## src/rtl/div_unit.sv

```systemverilog
// Iterative restoring divider for RV32M DIV/DIVU/REM/REMU: one quotient bit per
// clock on unsigned magnitudes, then a single FIX cycle applies signs and writes results.
module div_unit #(
  parameter int N = 32
) (
  input  logic         clk_i,
  input  logic         rst_i,
  input  logic         start_i,
  input  logic [1:0]   op_i,
  input  logic [N-1:0] a_i,
  input  logic [N-1:0] b_i,
  output logic         busy_o,
  output logic         done_o,
  output logic [N-1:0] result_o,
  output logic         div_zero_o
);
  localparam int CW = $clog2(N + 1);

  typedef enum logic [1:0] {S_IDLE, S_CALC, S_FIX} state_t;
  state_t r_state, w_next;

  logic           r_is_rem, r_sa, r_sb, r_dz;
  logic [N-1:0]   r_b, r_quo;
  logic [N:0]     r_rem;
  logic [CW-1:0]  r_cnt;

  logic           w_signed, w_b_zero, w_borrow;
  logic [N-1:0]   w_a_mag, w_b_mag, w_res;
  logic [N+1:0]   w_shift, w_trial;

  assign w_signed = ~op_i[0];
  assign w_b_zero = (b_i == '0);
  assign w_a_mag  = (w_signed && a_i[N-1]) ? -a_i : a_i;
  assign w_b_mag  = (w_signed && b_i[N-1]) ? -b_i : b_i;

  // Bit N+1 of the trial difference is the borrow: set when shifted rem < |b|.
  assign w_shift  = {r_rem, r_quo[N-1]};
  assign w_trial  = w_shift - {2'b00, r_b};
  assign w_borrow = w_trial[N+1];

  always_comb begin
    w_res = '0;
    if (r_dz)
      w_res = r_is_rem ? r_quo : '1;
    else if (r_is_rem)
      w_res = r_sa ? -r_rem[N-1:0] : r_rem[N-1:0];
    else
      w_res = (r_sa ^ r_sb) ? -r_quo : r_quo;
  end

  always_ff @(posedge clk_i or posedge rst_i) begin
    if (rst_i) r_state <= S_IDLE;
    else       r_state <= w_next;
  end

  always_comb begin
    w_next = r_state;
    case (r_state)
      S_IDLE: if (start_i) w_next = w_b_zero ? S_FIX : S_CALC;
      S_CALC: if (r_cnt == CW'(N - 1)) w_next = S_FIX;
      S_FIX:  w_next = S_IDLE;
      default: w_next = S_IDLE;
    endcase
  end

  always_comb begin
    busy_o = (r_state != S_IDLE);
  end

  always_ff @(posedge clk_i or posedge rst_i) begin
    if (rst_i) begin
      r_is_rem   <= 1'b0;
      r_sa       <= 1'b0;
      r_sb       <= 1'b0;
      r_dz       <= 1'b0;
      r_b        <= '0;
      r_quo      <= '0;
      r_rem      <= '0;
      r_cnt      <= '0;
      done_o     <= 1'b0;
      result_o   <= '0;
      div_zero_o <= 1'b0;
    end else begin
      done_o <= (r_state == S_FIX);
      case (r_state)
        S_IDLE: if (start_i) begin
          r_is_rem <= op_i[1];
          r_sa     <= w_signed & a_i[N-1];
          r_sb     <= w_signed & b_i[N-1];
          r_dz     <= w_b_zero;
          r_b      <= w_b_mag;
          // On divide-by-zero the raw dividend is parked in r_quo for REM.
          r_quo    <= w_b_zero ? a_i : w_a_mag;
          r_rem    <= '0;
          r_cnt    <= '0;
        end
        S_CALC: begin
          r_rem <= w_borrow ? w_shift[N:0] : w_trial[N:0];
          r_quo <= {r_quo[N-2:0], ~w_borrow};
          r_cnt <= r_cnt + CW'(1);
        end
        S_FIX: begin
          result_o   <= w_res;
          div_zero_o <= r_dz;
        end
        default: ;
      endcase
    end
  end
endmodule

```

## config.mk

```make
export PLATFORM = ihp-sg13g2
export DESIGN_NAME = div_unit
export DESIGN_NICKNAME = d
export VERILOG_FILES = /design/src/rtl/div_unit.sv
export SDC_FILE = /design/constraint.sdc
export NUM_CORES = 1
export LEC_CHECK = 0
export BUFFER_PORTS_ARGS = -buffer_cell sg13g2_buf_2
export CAP_MARGIN = 30
export CORE_ASPECT_RATIO = 0.6
export CORE_MARGIN = 20
export CORE_UTILIZATION = 35
export CTS_CLUSTER_DIAMETER = 150
export DETAILED_ROUTE_END_ITERATION = 10
export PLACE_DENSITY = 0.57
export SLEW_MARGIN = 15
export SYNTH_ARGS = -nofsm -noshare
export SYNTH_HDL_FRONTEND = slang
export SYNTH_SLANG_ARGS = --single-unit
```

## constraint.sdc

```tcl
create_clock -name clk_i -period 2.8 [get_ports clk_i]
set_input_delay 0.14 -clock clk_i [delete_from_list [all_inputs] [get_ports clk_i]]
set_output_delay 0.14 -clock clk_i [all_outputs]
set_load 0.03 [all_outputs]
```

==> results of run 1 <==
## metal layers
metal	track usage, %	part of all wire [%]	wire length, um
Metal5	0.0851	0.35	168
Metal4	0.0341	1.8	834
Metal2	17.0	47	22200
Metal3	15.3	51	24400
## final timing paths
| kind | startpoint | to | cells after the start |
|---|---|---|---|
| min in group asynchronous | rst_i | r_b[25] | 3 |
| worst min-delay path | a_i[31] | r_quo[31] | 3 |
| worst max register to register | r_rem[8] | r_rem[32] | 19 |
| worst max-delay path | r_rem[8] | r_rem[32] | 19 |
| worst min register to register | result_o[7] | result_o[7] | 2 |
| max in group asynchronous | rst_i | r_quo[9] | 5 |
## logic make-up after synthesis
family / share of synthesized area (%)
and+or+nand+nor: 24.4
AOI/OAI and AO/OA: 19.4
DFF: 36.3
buffers and inverters: 7.48
xor gates and xnor gates: 11.9
muxes: 0.563
## state kept, by name, summed over array words and instances (netlist names)
signal,cells
r_quo,32
r_cnt,6
done_o,1
r_dz,1
r_is_rem,1
result_o,32
div_zero_o,1
r_state,2
r_b,32
r_sa,1
r_sb,1
r_rem,33
## metrics by stage
stage	util, %	setup WS [ps]
floorplan	-	12.8
global placement	38.1	-134
detailed placement	38.1	-174
CTS	42.4	32.4
global route	42.7	-50.6
finish	42.7	140
## cells in the mapped netlist (25+ instances only)
library cell / n
nand2b_1: 49
dfrbpq_1: 143
inv_1: 61
xnor2_1: 100
nand3_1: 31
nor2b_1: 36
a22oi_1: 41
a21o_1: 33
a221oi_1: 25
nand2_1: 157
nor2_1: 105
xor2_1: 59
a21oi_1: 64
nor3_1: 42
buf_1: 125
o21ai_1: 213
## cells in the final DEF, fill, tap and decap left out, types with 36 or more instances in the layout
cell | netlist | final
nor3_1 | 42 | 42
a21oi_1 | 64 | 63
inv_1 | 61 | 75
nand2_1 | 157 | 157
a22oi_1 | 41 | 41
nor2b_1 | 36 | 36
buf_1 | 125 | 174
xor2_1 | 59 | 59
nor2_1 | 105 | 105
o21ai_1 | 213 | 213
nand2b_1 | 49 | 49
buf_16 | 0 | 49
dfrbpq_1 | 143 | 142
xnor2_1 | 100 | 100
buf_2 | 7 | 107
## where the power goes
group | total (mW) | switching (mW) | internal (mW)
logic | 1.77 | 0.975 | 0.794
registers | 3.35 | 0.222 | 3.13
clock network | 3.46 | 0.909 | 2.55
total | 8.58 | 2.11 | 6.47
## critical path, stage by stage (launching register included)
cell and delay (ps):
dfrbpq_1 210, nand2b_1 110, and4_2 210, and2_1 120, a221oi_1 80, or3_1 220
a221oi_1 220, buf_2 150, a221oi_1 140, or4_1 260, buf_1 80, buf_1 70
buf_1 70, buf_1 60, buf_1 60, and2_1 70, o21ai_1 110, o21ai_1 90
or3_1 140, o21ai_1 50
## cell type report
| type | instances | share of cell area (%) |
|---|---|---|
| Multi-Input combinational cell | 1077 | 47.6 |
| Clock inverter | 15 | 0.356 |
| Timing Repair Buffer | 289 | 10.4 |
| Sequential cell | 143 | 30.5 |
| Inverter | 61 | 1.45 |
| Clock buffer | 49 | 9.68 |
## timing repair
action	4_1_cts	5_1_grt
gates resized for setup	1	9
setup buffers	0	11
endpoints found under the hold margin	1	0
gates cloned	0	0
pin swaps	0	14
endpoints found under the setup margin	9	40
hold buffers	1	0
==> reports/metrics.yaml, run 1 <==
run_status:
  status: "complete, but fails checks"
  violations: "max-fanout violations"
synth:
  syn-num-nets: 1490
  syn_inst: 1421
  ys.warnings.count: 1
  ys_seq_area_share_pct: 36.3
  synth_flop_cell: "dfrbpq_1"
  postSynthAreaPerCell_um2: 13.6
  synth_cell_types: 35
  synth.area.top_cells: "dfrbpq_1 36%, o21ai_1 10%, xnor2_1 7.5%, nand2_1 5.9%, buf_1 4.7%"
  synth_top_cell_area_share_pct: 36.3
  ys_ff_latch: 143
  netlist_area_mm2: 0.0193
  yosysTopAreaCell: "dfrbpq_1"
timing:
  whs_ps: 40.8
  drv_fanout: 1
  max_slew.worst_pin.slew_ps: 392
  final_max_slew_viol_count: 0
  finalHoldViolCount: 0
  rsz0062_at_grt: "true"
  fmax_ghz: 0.376
  fin_tns_setup_ps: 0
  setup_viol: 0
  layout_min_cycle_time_ps: 2660
  min_period_over_period_pct: 95.0
  finalClockSkew_ps: 12.9
  worst_slew_margin_rel_pct: 84.4
cts:
  cts_max_level: 5
  clock-sinks: 143
  cts_tree: "done"
  clk_latency_ps: 300
  cts_buffers: 49
  cts-root-buf: "buf_16"
  cts.clk_slew.worst_paths_ps: 20
  cts_buffer_depth: 3
worst_setup_path:
  cp-end-kind: "register"
  cp_max_fo: 4
  reg2reg_slack_ps: 140
  crit_type: "register to register"
  crit_required_ps: 2950
  critPathArrivalTime_ps: 2810
  cp-start-kind: "register"
route:
  dr.pass1.iters: 5
  vias_per_cell: 6.26
  wl_um: 47600
  wl_per_cell_um: 29.1
  vias: 10200
  drt_iter0_drc: 517
  drcViolationCount: 0
  drtAntennaViolNets: 0
power_and_ir_drop:
  power.density_mw_per_mm2: 374
  p_total_mw: 8.58
  p_leak_nw: 2060
  vdd_drop_max_mv: 8.16
final_layout:
  regArea_mm2: 0.00701
  drive_above_1_share_pct: 11.3
  final_net_count: 1690
  stdcell_area_mm2: 0.0230
  multi_input_area_mm2: 0.0109
  insertedDiodeCount: 0
  fill_cells: 3338
  area_growth_pct: 18.8
  final_cells: 1634
placed_design:
  hpwl_um: 38700
  place_congestion: 0.480
  place_area_mm2: 0.0205
  port_buffers: 103
  dp.cells: 1558
grt:
  overflow: 0
  grt_max_degree: 17
  antenna_found_initial: 0
  grt_pass1_wl_um: 71700
  grt_pass1_vias: 10400
  track_usage_pct: 8.09
worst_hold_path:
  hold_class: "input port to register"
die:
  coreArea_mm2: 0.0538
  tap_cells: 0
  rows: 47
  die_area_mm2: 0.0762
  die_y_um: 222
  num_io_pins: 104
  floorplan.initialDensity_pct: 35.9
  die_x_um: 343
flow_run:
  cap_violations: 0
Power figures use the tool's default switching activity.
==> run 2: changes to the inputs <==
--- a/config.mk
+++ b/config.mk
@@ -6,13 +6,13 @@
 export NUM_CORES = 1
 export LEC_CHECK = 0
 export BUFFER_PORTS_ARGS = -buffer_cell sg13g2_buf_2
-export CAP_MARGIN = 30
 export CORE_ASPECT_RATIO = 0.6
 export CORE_MARGIN = 20
 export CORE_UTILIZATION = 35
 export CTS_CLUSTER_DIAMETER = 150
 export DETAILED_ROUTE_END_ITERATION = 10
 export PLACE_DENSITY = 0.57
+export SETUP_SLACK_MARGIN = 0.4
 export SLEW_MARGIN = 15
 export SYNTH_ARGS = -nofsm -noshare
 export SYNTH_HDL_FRONTEND = slang
==> run 2 against run 1 <==
Clock skew decreased by 0.78 ps; hold slack got worse by 11 ps; cell count increased by 3.2%; the flow finishes with violations (max-fanout violations, negative setup slack); core utilization increased by 1.9 points; critical path depth increased by 2; routed wire length increased by 4.9%.
==> reports/metrics.yaml, run 2 (synthesized netlist as in run 1, its figures left out) <==
route:
  vias_per_cell: 6.24  # -0.27%
  vias: 10500  # +3.0%
  wl_um: 49900  # +4.9%
  drcViolationCount: 0  # unchanged
  wl_per_cell_um: 29.6  # +1.6%
  dr.pass1.iters: 5  # unchanged
  drtAntennaViolNets: 0  # unchanged
  drt_iter0_drc: 414  # -20%
timing:
  finalHoldViolCount: 0  # unchanged
  finalClockSkew_ps: 12.1  # -0.785 ps
  worst_slew_margin_rel_pct: 83.1  # -1.3 points
  layout_min_cycle_time_ps: 2810  # +148 ps
  rsz0062_at_grt: "true"
  final_max_slew_viol_count: 0  # unchanged
  drv_fanout: 1  # unchanged
  max_slew.worst_pin.slew_ps: 425  # +33.0 ps
  fmax_ghz: 0.356  # -5.3%
  setup_slack_ps: -7.60  # -148 ps
  setup_viol: 1  # +1
  min_period_over_period_pct: 100  # +5.3 points
final_layout:
  multi_input_area_mm2: 0.0112  # +2.8%
  area_growth_pct: 24.2
  final_cell_mix: "213 x o21ai_1, 197 x buf_1, 145 x nand2_1"
  drive_above_1_share_pct: 17.1  # +5.8 points
  final_core_util_pct: 44.6  # +1.9 points
  final_cells: 1687  # +3.2%
  stdcell_area_mm2: 0.0240  # +4.5%
  final_common_cell: "o21ai_1"
  fill_cells: 3266  # -2.2%
  largest_register_ffs: 33  # unchanged
  final_net_count: 1743  # +3.1%
  insertedDiodeCount: 0  # unchanged
  regArea_mm2: 0.00702  # +0.18%
  regMostFlops: "r_rem"
die:
  rows: 47  # unchanged
  floorplan.initialDensity_pct: 35.9  # unchanged
  die_y_um: 222  # unchanged
  num_io_pins: 104  # unchanged
  coreArea_mm2: 0.0538  # unchanged
  tap_cells: 0  # unchanged
  die_x_um: 343  # unchanged
  die_area_mm2: 0.0762  # unchanged
power_and_ir_drop:
  vdd_drop_max_mv: 8.69  # +6.4%
  power.density_mw_per_mm2: 370  # -1.1%
  p_total_mw: 8.88  # +3.4%
  p_leak_nw: 2020  # -1.8%
  power_frac_comb_pct: 22.8  # +2.2 points
  seqPwrFrac_pct: 37.9  # -1.2 points
  power.internal_mw: 6.64  # +2.6%
  p_switching_mw: 2.24  # +6.2%
  swShare_pct: 25.2  # +0.65 points
  pwr-share-clk_pct: 39.3  # -1.0 points
grt:
  overflow: 0  # unchanged
  grt_pass1_vias: 10600  # +2.5%
  grt_max_degree: 17  # unchanged
  track_usage_pct: 8.41  # +0.32 points
  antenna_found_initial: 0  # unchanged
  grt_pass1_wl_um: 74100  # +3.4%
worst_setup_path:
  cp-start-kind: "register"
  crit_path_frequent_cell: "buf_1"
  crit_type: "register to register"
  crit_chain: "nand3b_1, nand3_1, o21ai_1, a221oi_1, or3_2, a221oi_1, buf_2, a221oi_1, nor4_2, buf_1, buf_1, buf_1, buf_1, buf_1, buf_1, buf_2, buf_2, buf_2, o21ai_1, or3_1, o21ai_1"
  cp_max_fo: 3  # -1
  crit_required_ps: 2950  # about the same
  slowest_stage: "or3_2"
  cp-end-kind: "register"
  crit_buf_inv: 10  # +4
  critPathTopFamily: "compound AO/OA/AOI/OAI gates"
  crit_path_max_incr_delay_ps: 250  # about the same
  critPathArrivalTime_ps: 2960  # +150 ps
cts:
  cts_tree: "done"
  cts_buffers: 49  # unchanged
  cts_max_level: 5  # unchanged
  cts.clk_slew.worst_paths_ps: 20  # about the same
  clock-sinks: 143  # unchanged
  clk_latency_ps: 300  # about the same
  cts_buffer_depth: 3  # unchanged
  ctsHoldBuffers: 0  # -1
  cts-root-buf: "buf_16"
worst_hold_path:
  hold_class: "input port to register"
placed_design:
  place_congestion: 0.480  # -0.17%
  dp.cells: 1543  # -0.96%
  place_area_mm2: 0.0204  # -0.60%
  port_buffers: 103  # unchanged
  hpwl_um: 38700  # about the same
flow_run:
  cap_violations: 0  # unchanged
run_status:
  status: "complete, but fails checks"
  violations: "max-fanout violations, negative setup slack"
-- run 2: changes by cell type in the layout (fill, tap and decap cells not counted), moves of 9 or more --
cell,before,now
buf_1,174,197
buf_2,107,125
buf_8,4,15
nand2_1,157,145
nand2_2,0,12
nor2_1,105,73
nor2_2,1,33
nor3_1,42,33
nor3_2,1,10
-- run 2: metal layers --
metal / GRT usage, % / wire [um] / up-vias
Metal5: 0 / 46 / -
Metal4: 0.125 / 1270 / 2
Metal3: 15.7 / 25100 / 230
Metal2: 18.0 / 23500 / 4855
Metal1: - / - / 5437
-- run 2: what timing repair did --
action                     in CTS  in global routing
setup endpoints to repair      74                 77
cloned                          0                  0
setup buffers                  51                 29
gates resized for setup        23                105
pin swaps                      29                 72
-- run 2: final cells by class --
class | count | share of cell area (%)
Inverter | 61 | 1.39
Clock buffer | 49 | 9.26
Multi-Input combinational cell | 1077 | 46.8
Sequential cell | 143 | 29.3
Timing Repair Buffer | 342 | 13.0
Clock inverter | 15 | 0.340
-- run 2: through the flow --
| step | hold WS, ps | TNS (ps) | setup slack, ps |
|---|---|---|---|
| floorplan | 236 | 0 | 417 |
| global route | 5.48 | -4150 | -230 |
| finish | 29.9 | -7.60 | -7.60 |
| CTS | 0.121 | 0 | 85.7 |
| detailed placement | 278 | -2270 | -144 |
| global placement | 276 | -1930 | -146 |
-- run 2: power groups by stage --
stage	Sequential (mW)	Clock (mW)	Combinational, mW
after floorplan	3.20	0	1.37
final	3.36	3.49	2.02
after global routing	3.39	3.61	2.21
after detailed placement	3.37	0	1.70
after CTS	3.35	3.51	1.80
after global placement	3.37	0	1.68
-- run 2: final timing paths --
kind | startpoint | end | slack (ps) | depth (start not counted)
worst min-delay path | op_i[1] | r_is_rem | 30 | 3
max in group asynchronous | rst_i | done_o | 1810 | 5
worst min register to register | result_o[18] | result_o[18] | 280 | 2
worst max-delay path | r_quo[31] | r_rem[32] | -8 | 21
min in group asynchronous | rst_i | r_quo[30] | 280 | 3
worst max register to register | r_quo[31] | r_rem[32] | -8 | 21
-- run 2: worst register-to-register path: stages, from the launching register on --
cell and delay [ps]:
dfrbpq_2 210, nand3b_1 120, nand3_1 100, o21ai_1 220, a221oi_1 140, or3_2 250
a221oi_1 210, buf_2 140, a221oi_1 130, nor4_2 180, buf_1 110, buf_1 70
buf_1 70, buf_1 60, buf_1 60, buf_1 80, buf_2 90, buf_2 70
buf_2 70, o21ai_1 70, or3_1 140, o21ai_1 60
==> run 3: changes to the inputs <==
--- a/config.mk
+++ b/config.mk
@@ -6,12 +6,14 @@
 export NUM_CORES = 1
 export LEC_CHECK = 0
 export BUFFER_PORTS_ARGS = -buffer_cell sg13g2_buf_2
+export CELL_PAD_IN_SITES_DETAIL_PLACEMENT = 1
+export CELL_PAD_IN_SITES_GLOBAL_PLACEMENT = 1
 export CORE_ASPECT_RATIO = 0.6
 export CORE_MARGIN = 20
 export CORE_UTILIZATION = 35
 export CTS_CLUSTER_DIAMETER = 150
 export DETAILED_ROUTE_END_ITERATION = 10
-export PLACE_DENSITY = 0.57
+export PLACE_DENSITY = 0.69
 export SETUP_SLACK_MARGIN = 0.4
 export SLEW_MARGIN = 15
 export SYNTH_ARGS = -nofsm -noshare
==> run 3 against run 2 <==
The flow still finishes with violations (max-fanout violations, negative setup slack); critical path depth is 12 higher; clock-buffer cell count unchanged; sequential power is essentially flat; core utilization increased by 1.3 points; maximum frequency decreased by 2.3%; cell count rose by 5.3%; critical path type unchanged; critical endpoint is now r_rem[3]; highest routed layer unchanged.
==> reports/metrics.yaml, run 3 (synthesized netlist as in run 1, its figures left out) <==
die:
  die_y_um: 222  # unchanged
  coreArea_mm2: 0.0538  # unchanged
  tap_cells: 0  # unchanged
  die_area_mm2: 0.0762  # unchanged
  rows: 47  # unchanged
  die_x_um: 343  # unchanged
  num_io_pins: 104  # unchanged
  floorplan.initialDensity_pct: 35.9  # unchanged
cts:
  cts-root-buf: "buf_16"
  clk_latency_ps: 300  # about the same
  cts_buffers: 49  # unchanged
  cts_max_level: 5  # unchanged
  cts_buffer_depth: 3  # unchanged
  cts_tree: "done"
  clock-sinks: 143  # unchanged
  cts.clk_slew.worst_paths_ps: 20  # about the same
grt:
  antenna_found_initial: 0  # unchanged
  track_usage_pct: 9.15  # +0.73 points
  overflow: 0  # unchanged
  grt_pass1_vias: 11600  # +8.9%
  grt_pass1_wl_um: 81200  # +9.6%
  grt_max_degree: 17  # unchanged
power_and_ir_drop:
  p_leak_nw: 1800  # -11%
  power.density_mw_per_mm2: 366  # -1.1%
  vdd_drop_max_mv: 8.40  # -3.3%
placed_design:
  place_worst_setup_slack_ps: -97.6  # +46.6 ps
  place_congestion: 0.498  # +3.8%
  hpwl_um: 41000  # +5.9%
  port_buffers: 103  # unchanged
  place_area_mm2: 0.0205  # +0.67%
final_layout:
  final_net_count: 1832  # +5.1%
  final_core_util_pct: 45.9  # +1.3 points
  final_common_cell: "buf_1"
  final_cell_mix: "279 x buf_1, 213 x o21ai_1, 154 x nand2_1"
  drive_above_1_share_pct: 16.4  # -0.69 points
  regMostFlops: "r_rem"
  largest_register_ffs: 33  # unchanged
  insertedDiodeCount: 0  # unchanged
  stdcell_area_mm2: 0.0247  # +2.8%
  area_growth_pct: 27.7
route:
  drcViolationCount: 0  # unchanged
  metal2_length_um: 27900  # +19%
  dr.pass1.iters: 5  # unchanged
  wl_per_cell_um: 31.3  # +5.9%
  drtAntennaViolNets: 0  # unchanged
  wl_um: 55700  # +11%
  metal3WireLength_um: 26500  # +5.5%
  wl_metal4_um: 1170  # -8.2%
  drt_iter0_drc: 580  # +40%
  vias: 11200  # +6.6%
  vias_per_cell: 6.31  # +1.2%
timing:
  whs_ps: 70.5  # +40.6 ps
  rsz0062_at_grt: "true"
  max_slew.worst_pin.slew_ps: 402  # -22.5 ps
  setup_slack_ps: -74.1  # -66.5 ps
  finalClockSkew_ps: 9.37  # -2.74 ps
  fin_tns_setup_ps: -74.1  # -66.5 ps
  fmax_ghz: 0.348  # -2.3%
  layout_min_cycle_time_ps: 2870  # +66.5 ps
  final_max_slew_viol_count: 0  # unchanged
  setup_viol: 1  # unchanged
  finalHoldViolCount: 0  # unchanged
  min_period_over_period_pct: 103  # +2.4 points
  worst_slew_margin_rel_pct: 84.0  # +0.90 points
  drv_fanout: 1  # unchanged
worst_setup_path:
  slowest_stage: "dfrbpq_2"
  critPathTopFamily: "buffers and inverters"
  crit_type: "register to register"
  crit_required_ps: 2970  # +20 ps
  crit_path_frequent_cell: "buf_1"
  crit_buf_inv: 24  # +14
  cp-end-kind: "register"
  critPathArrivalTime_ps: 3040  # +80 ps
  cp_max_fo: 3  # unchanged
  crit_path_max_incr_delay_ps: 210  # -40 ps
  cp-start-kind: "register"
run_status:
  status: "complete, but fails checks"
  violations: "max-fanout violations, negative setup slack"
flow_run:
  cap_violations: 0  # unchanged
worst_hold_path:
  hold_class: "input port to register"
==> run 3: cell types whose count changed in the layout (fill, tap and decap cells not counted), sizes merged <==
cell / previous run / this run
buf: 391 / 478
dlygate4sd3: 0 / 2
==> run 3: cell type report <==
| type | count | area [um^2] |
|---|---|---|
| Fill cell | 3856 | 29100 |
| Clock inverter | 15 | 81.6 |
| Sequential cell | 143 | 7030 |
| Clock buffer | 49 | 2220 |
| Multi-Input combinational cell | 1077 | 11200 |
| Timing Repair Buffer | 431 | 3780 |
| Inverter | 61 | 350 |
==> run 3: per-layer routing <==
layer | global-route usage [%] | vias up | share of wire [%]
Metal1 | - | 5622 | -
Metal2 | 20.8 | 5352 | 50
Metal3 | 16.2 | 237 | 48
Metal4 | 0.0397 | 4 | 2.1
Metal5 | 0 | - | 0.077
==> run 3: per-stage QoR <==
step                std cells  total power, mW
floorplan                1421             4.57
CTS                      1705             8.78
global placement         1558             5.02
finish                   1776             9.03
global route             1776             9.36
detailed placement       1558             5.08
==> run 3: final timing paths <==
check | endpoint | slack (ps) | from | depth (start not counted)
setup / recovery | r_rem[3] | -70 | r_quo[31] | 33
hold / removal | r_quo[13] | 70 | a_i[13] | 3
setup reg to reg | r_rem[3] | -70 | r_quo[31] | 33
hold reg to reg | div_zero_o | 280 | div_zero_o | 2
max in group asynchronous | r_b[9] | 1780 | rst_i | 5
min in group asynchronous | r_rem[2] | 180 | rst_i | 2
==> run 3: where the power goes <==
| part | internal, mW | switching (mW) | total [mW] |
|---|---|---|---|
| Sequential | 3.14 | 0.243 | 3.38 |
| Combinational | 1.01 | 1.12 | 2.14 |
| Clock | 2.55 | 0.955 | 3.50 |
==> run 3: worst register-to-register path, delay by kind of cell, from the launching register on <==
| kind | cells | stage delay (ps) |
|---|---|---|
| compound gates | 3 | 300 |
| flops | 1 | 210 |
| xor+xnor | 2 | 210 |
| buf+inv | 24 | 1680 |
| simple gates | 4 | 330 |
==> run 3: timing repair <==
| action | in CTS | in global routing |
|---|---|---|
| setup buffers | 81 | 71 |
| endpoints found under the setup margin | 74 | 78 |
| hold endpoints to repair | 2 | 0 |
| gates resized for setup | 50 | 74 |
| hold buffers | 2 | 0 |
| pin swaps | 35 | 72 |
